--- src/rtl/vds2431_defs.sv ---
// Shared definitions for the virtual DS2431 slave: ROM command codes, ROM ID size
// and the state encoding used by the ROM command handlers.
package vds2431_defs;

    localparam logic [7:0] READ_ROM     = 8'h33;
    localparam logic [7:0] MATCH_ROM    = 8'h55;
    localparam logic [7:0] SEARCH_ROM   = 8'hF0;
    localparam logic [7:0] SKIP_ROM     = 8'hCC;
    localparam logic [7:0] RESUME       = 8'hA5;
    localparam logic [7:0] OD_SKIP_ROM  = 8'h3C;
    localparam logic [7:0] OD_MATCH_ROM = 8'h69;

    localparam int ROM_ID_BYTES = 8;

    typedef enum logic [1:0] {
        IDLE = 2'd0,
        REQ  = 2'd1,
        WAIT = 2'd2,
        DONE = 2'd3
    } romCmdState_t;

endpackage

--- src/rtl/posPulse.sv ---
// Rising-edge detector: one-cycle pulse when the input goes from 0 to 1.
module posPulse (
    input  logic clk,
    input  logic nRst,
    input  logic i,
    output logic pulse
);

    logic prev;

    always_ff @(posedge clk or negedge nRst) begin
        if (!nRst) prev <= 1'b0;
        else       prev <= i;
    end

    assign pulse = i & ~prev;

endmodule

--- src/rtl/virtual_ds2431_rom_match_rom.sv ---
// Match ROM (0x55) handler: receives BYTE_CNT bytes LSB byte first and compares them
// against romID. Optional VDS2431_MATCH_ROM_EARLY_ABORT_EN stops at the first mismatch.
//
// state | meaning
// IDLE  | no command running; cmdDone/romMatch hold the last result
// REQ   | raise ioTrig to request the next byte
// WAIT  | ioTrig held high until the transceiver reports the byte complete
// DONE  | publish cmdDone and romMatch, then return to IDLE
module virtual_ds2431_rom_match_rom
    import vds2431_defs::*;
#(
    parameter int BYTE_CNT = ROM_ID_BYTES,
    parameter int ID_WIDTH = 8 * BYTE_CNT
) (
    input  logic                clk,
    input  logic                nRst,
    input  logic [ID_WIDTH-1:0] romID,
    input  logic                cmdRunTrig,
    input  logic [7:0]          recvDat,
    output logic                transTrig,
    output logic                nRxTx,
    input  logic                ByteTransDone,
    output logic                cmdDone,
    output logic                romMatch
);

    localparam int IDX_W = $clog2(BYTE_CNT) + 1;
    localparam logic [IDX_W-1:0] LAST_IDX = IDX_W'(BYTE_CNT - 1);

    romCmdState_t     state, stateNxt;
    logic [IDX_W-1:0] byteIdx, byteIdxNxt;
    logic             mismatch, mismatchNxt;
    logic             ioTrig, ioTrigNxt;
    logic             cmdDoneNxt, romMatchNxt;
    logic             cmdRunTrigPos, byteDonePos;
    logic [7:0]       idBytes [BYTE_CNT];
    logic             byteNe;

    posPulse uRunEdge  (.clk(clk), .nRst(nRst), .i(cmdRunTrig),    .pulse(cmdRunTrigPos));
    posPulse uDoneEdge (.clk(clk), .nRst(nRst), .i(ByteTransDone), .pulse(byteDonePos));
    posPulse uTrigEdge (.clk(clk), .nRst(nRst), .i(ioTrig),        .pulse(transTrig));

    for (genvar k = 0; k < BYTE_CNT; k++) begin : gIdBytes
        assign idBytes[k] = romID[8*k +: 8];
    end

    assign byteNe = (recvDat != idBytes[byteIdx[IDX_W-2:0]]);
    assign nRxTx  = 1'b0;

    always_ff @(posedge clk or negedge nRst) begin
        if (!nRst) begin
            state    <= IDLE;
            byteIdx  <= '0;
            mismatch <= 1'b0;
            ioTrig   <= 1'b0;
            cmdDone  <= 1'b0;
            romMatch <= 1'b0;
        end else begin
            state    <= stateNxt;
            byteIdx  <= byteIdxNxt;
            mismatch <= mismatchNxt;
            ioTrig   <= ioTrigNxt;
            cmdDone  <= cmdDoneNxt;
            romMatch <= romMatchNxt;
        end
    end

    always_comb begin
        stateNxt    = state;
        byteIdxNxt  = byteIdx;
        mismatchNxt = mismatch;
        ioTrigNxt   = ioTrig;
        cmdDoneNxt  = cmdDone;
        romMatchNxt = romMatch;

        // A (re)start wins over a byte completing in the same cycle; that byte is dropped.
        if (cmdRunTrigPos) begin
            stateNxt    = REQ;
            byteIdxNxt  = '0;
            mismatchNxt = 1'b0;
            ioTrigNxt   = 1'b0;
            cmdDoneNxt  = 1'b0;
            romMatchNxt = 1'b0;
        end else begin
            case (state)
                IDLE: ioTrigNxt = 1'b0;
                REQ: begin
                    ioTrigNxt = 1'b1;
                    stateNxt  = WAIT;
                end
                WAIT: begin
                    if (byteDonePos) begin
                        mismatchNxt = mismatch | byteNe;
                        ioTrigNxt   = 1'b0;
                        byteIdxNxt  = byteIdx + IDX_W'(1);
`ifdef VDS2431_MATCH_ROM_EARLY_ABORT_EN
                        if ((byteIdx == LAST_IDX) || byteNe) stateNxt = DONE;
                        else                                 stateNxt = REQ;
`else
                        if (byteIdx == LAST_IDX) stateNxt = DONE;
                        else                     stateNxt = REQ;
`endif
                    end
                end
                DONE: begin
                    cmdDoneNxt  = 1'b1;
                    romMatchNxt = ~mismatch;
                    ioTrigNxt   = 1'b0;
                    stateNxt    = IDLE;
                end
                default: stateNxt = IDLE;
            endcase
        end
    end

endmodule

--- config.mk ---
export PLATFORM = ihp-sg13g2
export DESIGN_NAME = virtual_ds2431_rom_match_rom
export DESIGN_NICKNAME = d
export VERILOG_FILES = /design/src/rtl/vds2431_defs.sv /design/src/rtl/posPulse.sv /design/src/rtl/virtual_ds2431_rom_match_rom.sv
export SDC_FILE = /design/constraint.sdc
export NUM_CORES = 1
export LEC_CHECK = 0
export BUFFER_PORTS_ARGS = -buffer_cell sg13g2_buf_2
export CAP_MARGIN = 15
export CORE_UTILIZATION = 30
export DETAILED_ROUTE_END_ITERATION = 10
export PLACE_DENSITY = 0.68
export SLEW_MARGIN = 0
export SYNTH_ARGS = -nofsm -noshare
export SYNTH_HDL_FRONTEND = slang
export SYNTH_SLANG_ARGS = --single-unit
--- constraint.sdc ---
create_clock -name clk -period 3.5 [get_ports clk]
set_clock_uncertainty 0.1 [all_clocks]
set_input_delay 0.875 -clock clk [delete_from_list [all_inputs] [get_ports clk]]
set_output_delay 0.875 -clock clk [all_outputs]
set_load 0.02 [all_outputs]
==> impl_metrics.toml, run 1 <==
[layout]
n_antenna_cell = 0
finalCoreUtilization = 0.415
post-route-cell-area_um2 = 2720
syn_to_final_growth_pct = 31.0
drive_above_1_share = 0.450
stdcell_count = 180
fin_nets = 257

[synthesis]
ys_types = 22
yosysTopAreaCellShare = 0.307
yosys.area.top_type = "dfrbpq_1"
synthTopCellsByCount = "mux2_1 (20), dfrbpq_1 (13), mux4_1 (12)"
synth_xor_area_frac = 0.0838
syn-cell-area_um2 = 2080
synth_simple_gate_area_frac = 0.0882
synthCells = 98
muxShareOfSynthArea = 0.395
avgSynthCellArea_um2 = 21.2
synth_comb_area_leader = "multiplexers"
synth-compound-area-share = 0.0306
seq_area_frac_synth = 0.307
ys_seq_elements = 13
yosysMostFrequentCell = "mux2_1"
ys.flop_type = "dfrbpq_1"
synth_nets = 174
yosys_warnings = 1
yosys-top-cells-area = "dfrbpq_1 (31%), mux4_1 (22%), mux2_1 (17%), xnor2_1 (7.0%), buf_16 (4.4%)"

[placed_design]
io_buffers = 78
place_hpwl_mm = 4.35
place_area_um2 = 2670
place_ws_ns = 1.50
numPlacedInstances = 176
gp_congestion = 0.605

[clocking]
cts_tree = "done"
post-cts-setup-buffers = 0
cts.sinks = 13
cts_resized = 0
clk_pin_slew_ns = 0.05
cts_buffer_depth = 2
h-tree-depth = 1
cts_hold_buffers = 0
clock_latency_ns = 0.17
clockRootBuffer = "buf_4"
cts_buffers = 3

[power_and_ir_drop]
power.internal_mw = 0.303
fin_total_pwr_mw = 0.372
powerDensity_nw_per_um2 = 137
ir_worst_vdd_mv = 0.987
p_sw_mw = 0.0693
seq_power_share = 0.592
comb_power_share = 0.238
p_clk_frac = 0.170
p_leak_nw = 257
sw_frac_of_total = 0.186

[routing]
dr_total_vias = 940
drt-initial-drc-count = 26
finalWirelength_mm = 4.98
wire_per_inst_um = 27.7
post_drt_via_cell_ratio = 5.22
route.detailed.drc = 0
first_pass_iters = 3
ant_nets = 0

[floorplanning]
num_io_pins = 80
fp.dieW_um = 118
start_util = 0.317
coreArea_um2 = 6550
dieArea_um2 = 14000
taps = 0
die_h_um = 118
row_count = 21

[sta]
rsz0062_at_grt = "no"
worst_pin_slew_ns = 0.376
drv_fanout = 0
fin_crit_ns = 1.80
hold_viol = 0
timing.slew.headroom = 0.850
slew_violations = 0
fmax_mhz = 555
fin_crit_sh = 0.515
setup_viol = 0
fin_ws_ns = 1.70
fin_hold_ws_ns = 0.129
finalSetupTns_ns = 0

[hold_path]
hold_path_class = "reg2reg"
hold_start = "ioTrig"
min_path_cells = 0
min_to = "uTrigEdge.prev"

[status]
status = "completed"

[critical_path]
startpoint_type = "input pin"
rr_worst_depth = 7
endpoint_kind = "flip-flop"
required_ns = 3.45
cp_max_fo = 6
arrival_ns = 1.75
regToRegEndpoint = "mismatch"
reg2reg_slack_ns = 1.86
critPathKind = "in2reg"
critical_path.startpoint = "ByteTransDone"
timing.rr.start = "byteIdx[2]"

[global_routing]
grtUsageTotal = 0.0488
grt_pass1_vias = 1173
antenna_found_initial = 0
grt_overflow = 0
grt_pass1_wl_mm = 7.59
grt_max_degree = 9

[job]
cap_viol_max_count = 0
[final cells by class]
class | instances | area, um2
Fill cell | 399 | 3830
Multi-Input combinational cell | 72 | 1240
Timing Repair Buffer | 86 | 766
Sequential cell | 13 | 637
Clock buffer | 3 | 43.5
Inverter | 4 | 21.8
Tie cell | 1 | 7.26
Clock inverter | 1 | 5.44
[power by group through the flow]
stage	registers, mW	clock network, mW	logic (mW)
after global routing	0.221	0.0703	0.0975
after floorplan	0.222	0	0.0521
after global placement	0.223	0	0.0877
after CTS	0.220	0.0641	0.0898
after detailed placement	0.223	0	0.0893
final	0.220	0.0633	0.0887
[flip-flops by register name, summed over array words and instances (netlist names)]
name            cells
byteIdx             4
mismatch            1
ioTrig              1
uDoneEdge.prev      1
romMatch            1
uTrigEdge.prev      1
uRunEdge.prev       1
state               2
cmdDone             1
[critical path, cell delays in order]
cell and delay, ns:
buf_2 0.06, nand2b_1 0.09, nor3_1 0.33, nand4_1 0.20
xnor2_1 0.12, nor2_1 0.07
[worst max path at each step]
stage                             to
after floorplan           byteIdx[3]
after global placement    byteIdx[3]
after detailed placement  byteIdx[3]
after CTS                 byteIdx[3]
after global routing      byteIdx[3]
final                     byteIdx[3]
[layer usage]
layer | GRT usage | up-vias | routed length [um] | share of wire
Metal4 | 0 | 0 | 0 | 0
Metal3 | 0.0843 | 0 | 2400 | 0.48
Metal5 | 0 | - | 0 | 0
Metal2 | 0.115 | 396 | 2580 | 0.52
Metal1 | - | 544 | - | -
[cells by family (layout without fill, tap and decap cells)]
kind of cell	Yosys count	after routing
muxes	32	32
and+or+nand+nor	21	21
DFF	13	13
xor gates and xnor gates	12	12
buffers and inverters	12	94
AOI/OAI and AO/OA	7	7
other	1	1
[layout by cell type, fill, tap and decap left out]
cell type	synthesis	final
nand2_1	3	3
buf_4	0	3
inv_1	4	5
tielo	1	1
nor3_1	1	1
nor2_1	7	7
a21oi_1	5	5
xor2_1	2	2
nand3_1	2	2
nand2b_1	1	1
buf_2	2	78
xnor2_1	10	10
and4_1	1	1
or2_1	1	1
mux4_1	12	12
nand4_1	3	3
o21ai_1	2	2
buf_1	2	8
mux2_1	20	20
nor2b_1	2	2
dfrbpq_1	13	13
Power figures use the tool's default switching activity.
==> inputs of run 2 (changes only) <==
clock period = 1.75 ns   (was 3.5 ns; I/O delays follow)
==> run 2 against run 1 <==
Combinational power grew 100%. Final cell count increased by 1.1%. Core utilization is 0.42 points higher. Routed wire length shrank 0.48%. First-iteration DRC count is 100% higher. Register-to-register slack lost 1.6 ns. Highest routed layer unchanged.
==> impl_metrics.toml, run 2 (same netlist as run 1, synthesis figures left out) <==
[status]
status = "completed"

[critical_path]
crit_chain = "buf_1 -> mux2_1 -> mux4_1 -> xnor2_1 -> nand4_1 -> o21ai_1 -> a21oi_1"
endpoint_kind = "flip-flop"
cpLargestDelayFamily = "multiplexers"
startpoint_type = "flip-flop"
crit_slowest_cell = "dfrbpq_1"
cp_max_fo = 7
arrival_ns = 1.48
crit_buf_inv = 1
critPathKind = "reg2reg"
cpPeakStageDelay_ns = 0.27
required_ns = 1.70

[layout]
final_cell_mix = "buf_2 (81), mux2_1 (20), dfrbpq_1 (13)"
syn_to_final_growth_pct = 32.3
layout_commonest_cell = "buf_2"
top_regs = "byteIdx x4, state x2"
n_antenna_cell = 0
post-route-cell-area_um2 = 2750
largest_register = "byteIdx"
fill_cells = 405
drive_above_1_share = 0.467
fin_nets = 259
largest_reg_flops = 4

[routing]
ant_nets = 0
wire_per_inst_um = 27.2
route.detailed.drc = 0
finalWirelength_mm = 4.96
dr_total_vias = 943
first_pass_iters = 3
drt-initial-drc-count = 53
post_drt_via_cell_ratio = 5.18

[sta]
setup_viol = 0
fmax_mhz = 654
fin_crit_sh = 0.874
hold_viol = 0
worst_pin_slew_ns = 0.292
slew_violations = 0
timing.slew.headroom = 0.884
rsz0062_at_grt = "no"
drv_fanout = 0
fin_crit_ns = 1.53
finalSetupTns_ns = 0

[clocking]
cts_resized = 0
cts.sinks = 13
clockRootBuffer = "buf_4"
cts_hold_buffers = 0
post-cts-setup-buffers = 0
clk_pin_slew_ns = 0.05
cts_buffer_depth = 2
h-tree-depth = 1
cts_tree = "done"
cts_buffers = 3
clock_latency_ns = 0.17

[hold_path]
hold_path_class = "reg2reg"

[global_routing]
grtUsageTotal = 0.0489
grt_pass1_vias = 1146
antenna_found_initial = 0
grt_overflow = 0
grt_max_degree = 9
grt_pass1_wl_mm = 7.58

[job]
cap_viol_max_count = 0

[placed_design]
gp_congestion = 0.604
place_hpwl_mm = 4.34
io_buffers = 78
place_area_um2 = 2700

[floorplanning]
num_io_pins = 80
dieArea_um2 = 14000
row_count = 21
taps = 0
die_h_um = 118
coreArea_um2 = 6550
start_util = 0.317
fp.dieW_um = 118

[power_and_ir_drop]
powerDensity_nw_per_um2 = 270
p_leak_nw = 255
fin_total_pwr_mw = 0.742
ir_worst_vdd_mv = 1.75
[run 2: cell count changes in the layout (fill, tap and decap cells not counted)]
cell   before  now
buf_1       8    6
buf_2      78   81
buf_4       3    4
[run 2: cell type report]
type	instances	area, um2	share of cell area
Inverter	4	21.8	0.00792
Multi-Input combinational cell	72	1240	0.451
Timing Repair Buffer	88	793	0.288
Clock inverter	1	5.44	0.00198
Clock buffer	3	43.5	0.0158
Tie cell	1	7.26	0.00264
Sequential cell	13	637	0.232
[run 2: worst paths after layout]
kind                            start              to  slack [ns]  cells after the start
min in group asynchronous        nRst        romMatch        0.40                      1
max                        byteIdx[2]        mismatch        0.22                      7
min                            ioTrig  uTrigEdge.prev        0.12                      0
max in group asynchronous        nRst        mismatch        0.89                      2
max reg2reg                byteIdx[2]        mismatch        0.22                      7
min reg2reg                    ioTrig  uTrigEdge.prev        0.12                      0
[run 2: power breakdown]
part           switching (mW)  internal [mW]
registers             0.00997          0.430
logic                  0.0666          0.112
clock network          0.0592         0.0649
[run 2: metal layers]
| layer | up-vias | GRT usage | wire length [um] |
|---|---|---|---|
| Metal3 | 0 | 0.0871 | 2370 |
| Metal5 | - | 0 | 0 |
| Metal2 | 391 | 0.111 | 2590 |
| Metal1 | 552 | - | - |
| Metal4 | 0 | 0 | 0 |
[run 2: through the flow]
step	instances	hold slack, ns	utilization	setup WS [ns]
3_5_place_dp	178	0.113	0.412	0.216
3_3_place_gp	178	0.110	0.412	0.215
2_1_floorplan	98	0.101	-	0.442
4_1_cts	182	0.125	0.419	0.201
5_1_grt	182	0.138	0.419	0.0788
6_report	182	0.123	0.419	0.221
==> inputs of run 3 (changes only) <==
PLACE_DENSITY = 0.7   (was 0.68)
REMOVE_ABC_BUFFERS = 1   (was not set)
clock period = 1.4 ns   (was 1.75 ns; I/O delays follow)
==> run 3 against run 2 <==
Register-to-register slack worse by 0.22 ns. Via count grew 7.3%. Core utilization rose by 2.5 points. Critical path depth is 1 higher. Design area is 5.9% higher. Global-route usage about the same. Non-clock buffer count rose by 5. Total power grew 27%.
==> impl_metrics.toml, run 3 (same netlist as run 1, synthesis figures left out) <==
[status]
status = "completed"

[layout]
n_antenna_cell = 0
syn_to_final_growth_pct = 40.1
fin_nets = 264
finalCoreUtilization = 0.444
top_regs = "byteIdx x4, state x2"
largest_register = "byteIdx"
layout_commonest_cell = "buf_2"
drive_above_1_share = 0.508
final_cell_mix = "buf_2 (81), mux2_1 (20), mux4_1 (12)"
largest_reg_flops = 4

[sta]
fin_hold_ws_ns = 0.126
fin_crit_ns = 1.40
timing.slew.headroom = 0.899
fmax_mhz = 715
worst_pin_slew_ns = 0.253
finalSetupTns_ns = 0
slew_violations = 0
rsz0062_at_grt = "yes"
hold_viol = 0
setup_viol = 0
drv_fanout = 0
fin_crit_sh = 0.999

[critical_path]
endpoint_kind = "flip-flop"
arrival_ns = 1.36
critPathKind = "reg2reg"
required_ns = 1.36
startpoint_type = "flip-flop"
cp_max_fo = 8

[power_and_ir_drop]
powerDensity_nw_per_um2 = 324
seq_power_share = 0.588
comb_power_share = 0.243
power.internal_mw = 0.767
ir_worst_vdd_mv = 2.71
p_leak_nw = 249
sw_frac_of_total = 0.185
p_sw_mw = 0.174
p_clk_frac = 0.168

[floorplanning]
dieArea_um2 = 14000
coreArea_um2 = 6550
taps = 0
start_util = 0.317
die_h_um = 118
fp.dieW_um = 118
row_count = 21
num_io_pins = 80

[global_routing]
antenna_found_initial = 0
grtUsageTotal = 0.0485
grt_max_degree = 9
grt_pass1_vias = 1206
grt_pass1_wl_mm = 7.65
grt_overflow = 0

[clocking]
h-tree-depth = 1
clk_pin_slew_ns = 0.05
cts_hold_buffers = 0
cts_buffers = 3
cts_tree = "done"
clockRootBuffer = "buf_4"
cts.sinks = 13
clock_latency_ns = 0.17
cts_buffer_depth = 2

[routing]
dr_total_vias = 1012
top_layer_used = "Metal4"
drt-initial-drc-count = 42
wl_metal2_mm = 2.46
dr_wl_metal3_mm = 2.39
ant_nets = 0
wire_per_inst_um = 25.9
finalWirelength_mm = 4.85
first_pass_iters = 3
post_drt_via_cell_ratio = 5.41
route.detailed.drc = 0
wl_metal4_um = 3

[hold_path]
hold_path_class = "reg2reg"

[placed_design]
place_hpwl_mm = 4.24
io_buffers = 78
gp_congestion = 0.582

[job]
cap_viol_max_count = 0
[run 3: cell types whose count changed in the layout (fill, tap and decap cells not counted)]
cell,change
buf_4,+1
buf_1,-3
dfrbpq_2,+2
buf_8,+7
dfrbpq_1,-2
[run 3: final timing paths]
path	start	endpoint	slack, ns	depth (start not counted)
min in group asynchronous	nRst	uTrigEdge.prev	0.30	1
worst max register to register	byteIdx[2]	mismatch	0.0009	8
max in group asynchronous	nRst	uDoneEdge.prev	0.70	2
worst min-delay path	ioTrig	uTrigEdge.prev	0.13	0
worst min register to register	ioTrig	uTrigEdge.prev	0.13	0
worst max-delay path	byteIdx[2]	mismatch	0.0009	8
[run 3: cell type report]
cell class	count	area [um2]
clock buffer	3	43.5
inverter	4	21.8
clock inverter	1	5.44
sequential	13	640
timing repair buffer	93	951
multi-input combinational	72	1240
tie	1	7.26
fill	397	3640
[run 3: per-stage QoR]
step	power, mW	cell area (um2)	setup WS [ns]	instances
3_5_place_dp	0.790	2830	-0.0613	182
5_1_grt	0.981	2910	-0.110	187
4_1_cts	0.946	2910	0.000806	187
3_3_place_gp	0.786	2830	-0.0665	182
6_report	0.942	2910	0.000866	187
2_1_floorplan	0.675	1910	-0.303	90
[run 3: critical path, cell delays in order, from the launching register on]
cell and delay (ns):
dfrbpq_2 0.22, buf_8 0.09, buf_8 0.08, mux2_1 0.15, mux4_1 0.20, xnor2_1 0.08, nand4_1 0.17, o21ai_1 0.12
a21oi_1 0.07
[run 3: what timing repair did]
action	in CTS	in global routing
pin swaps	4	0
gates cloned	0	0
setup buffers	1	0
endpoints found under the hold margin	0	0
gates resized for setup	3	0
setup endpoints to repair	1	1
[run 3: per-layer routing]
| metal | vias up | GRT usage |
|---|---|---|
| Metal4 | 0 | 0 |
| Metal3 | 3 | 0.0873 |
| Metal1 | 560 | - |
| Metal5 | - | 0 |
| Metal2 | 449 | 0.109 |
[run 3: power by group through the flow]
stage	Sequential (mW)	Combinational (mW)	Clock, mW
after global placement	0.559	0.227	0
after detailed placement	0.560	0.230	0
after global routing	0.557	0.252	0.173
after floorplan	0.567	0.108	0
final	0.554	0.229	0.158
after CTS	0.554	0.231	0.161
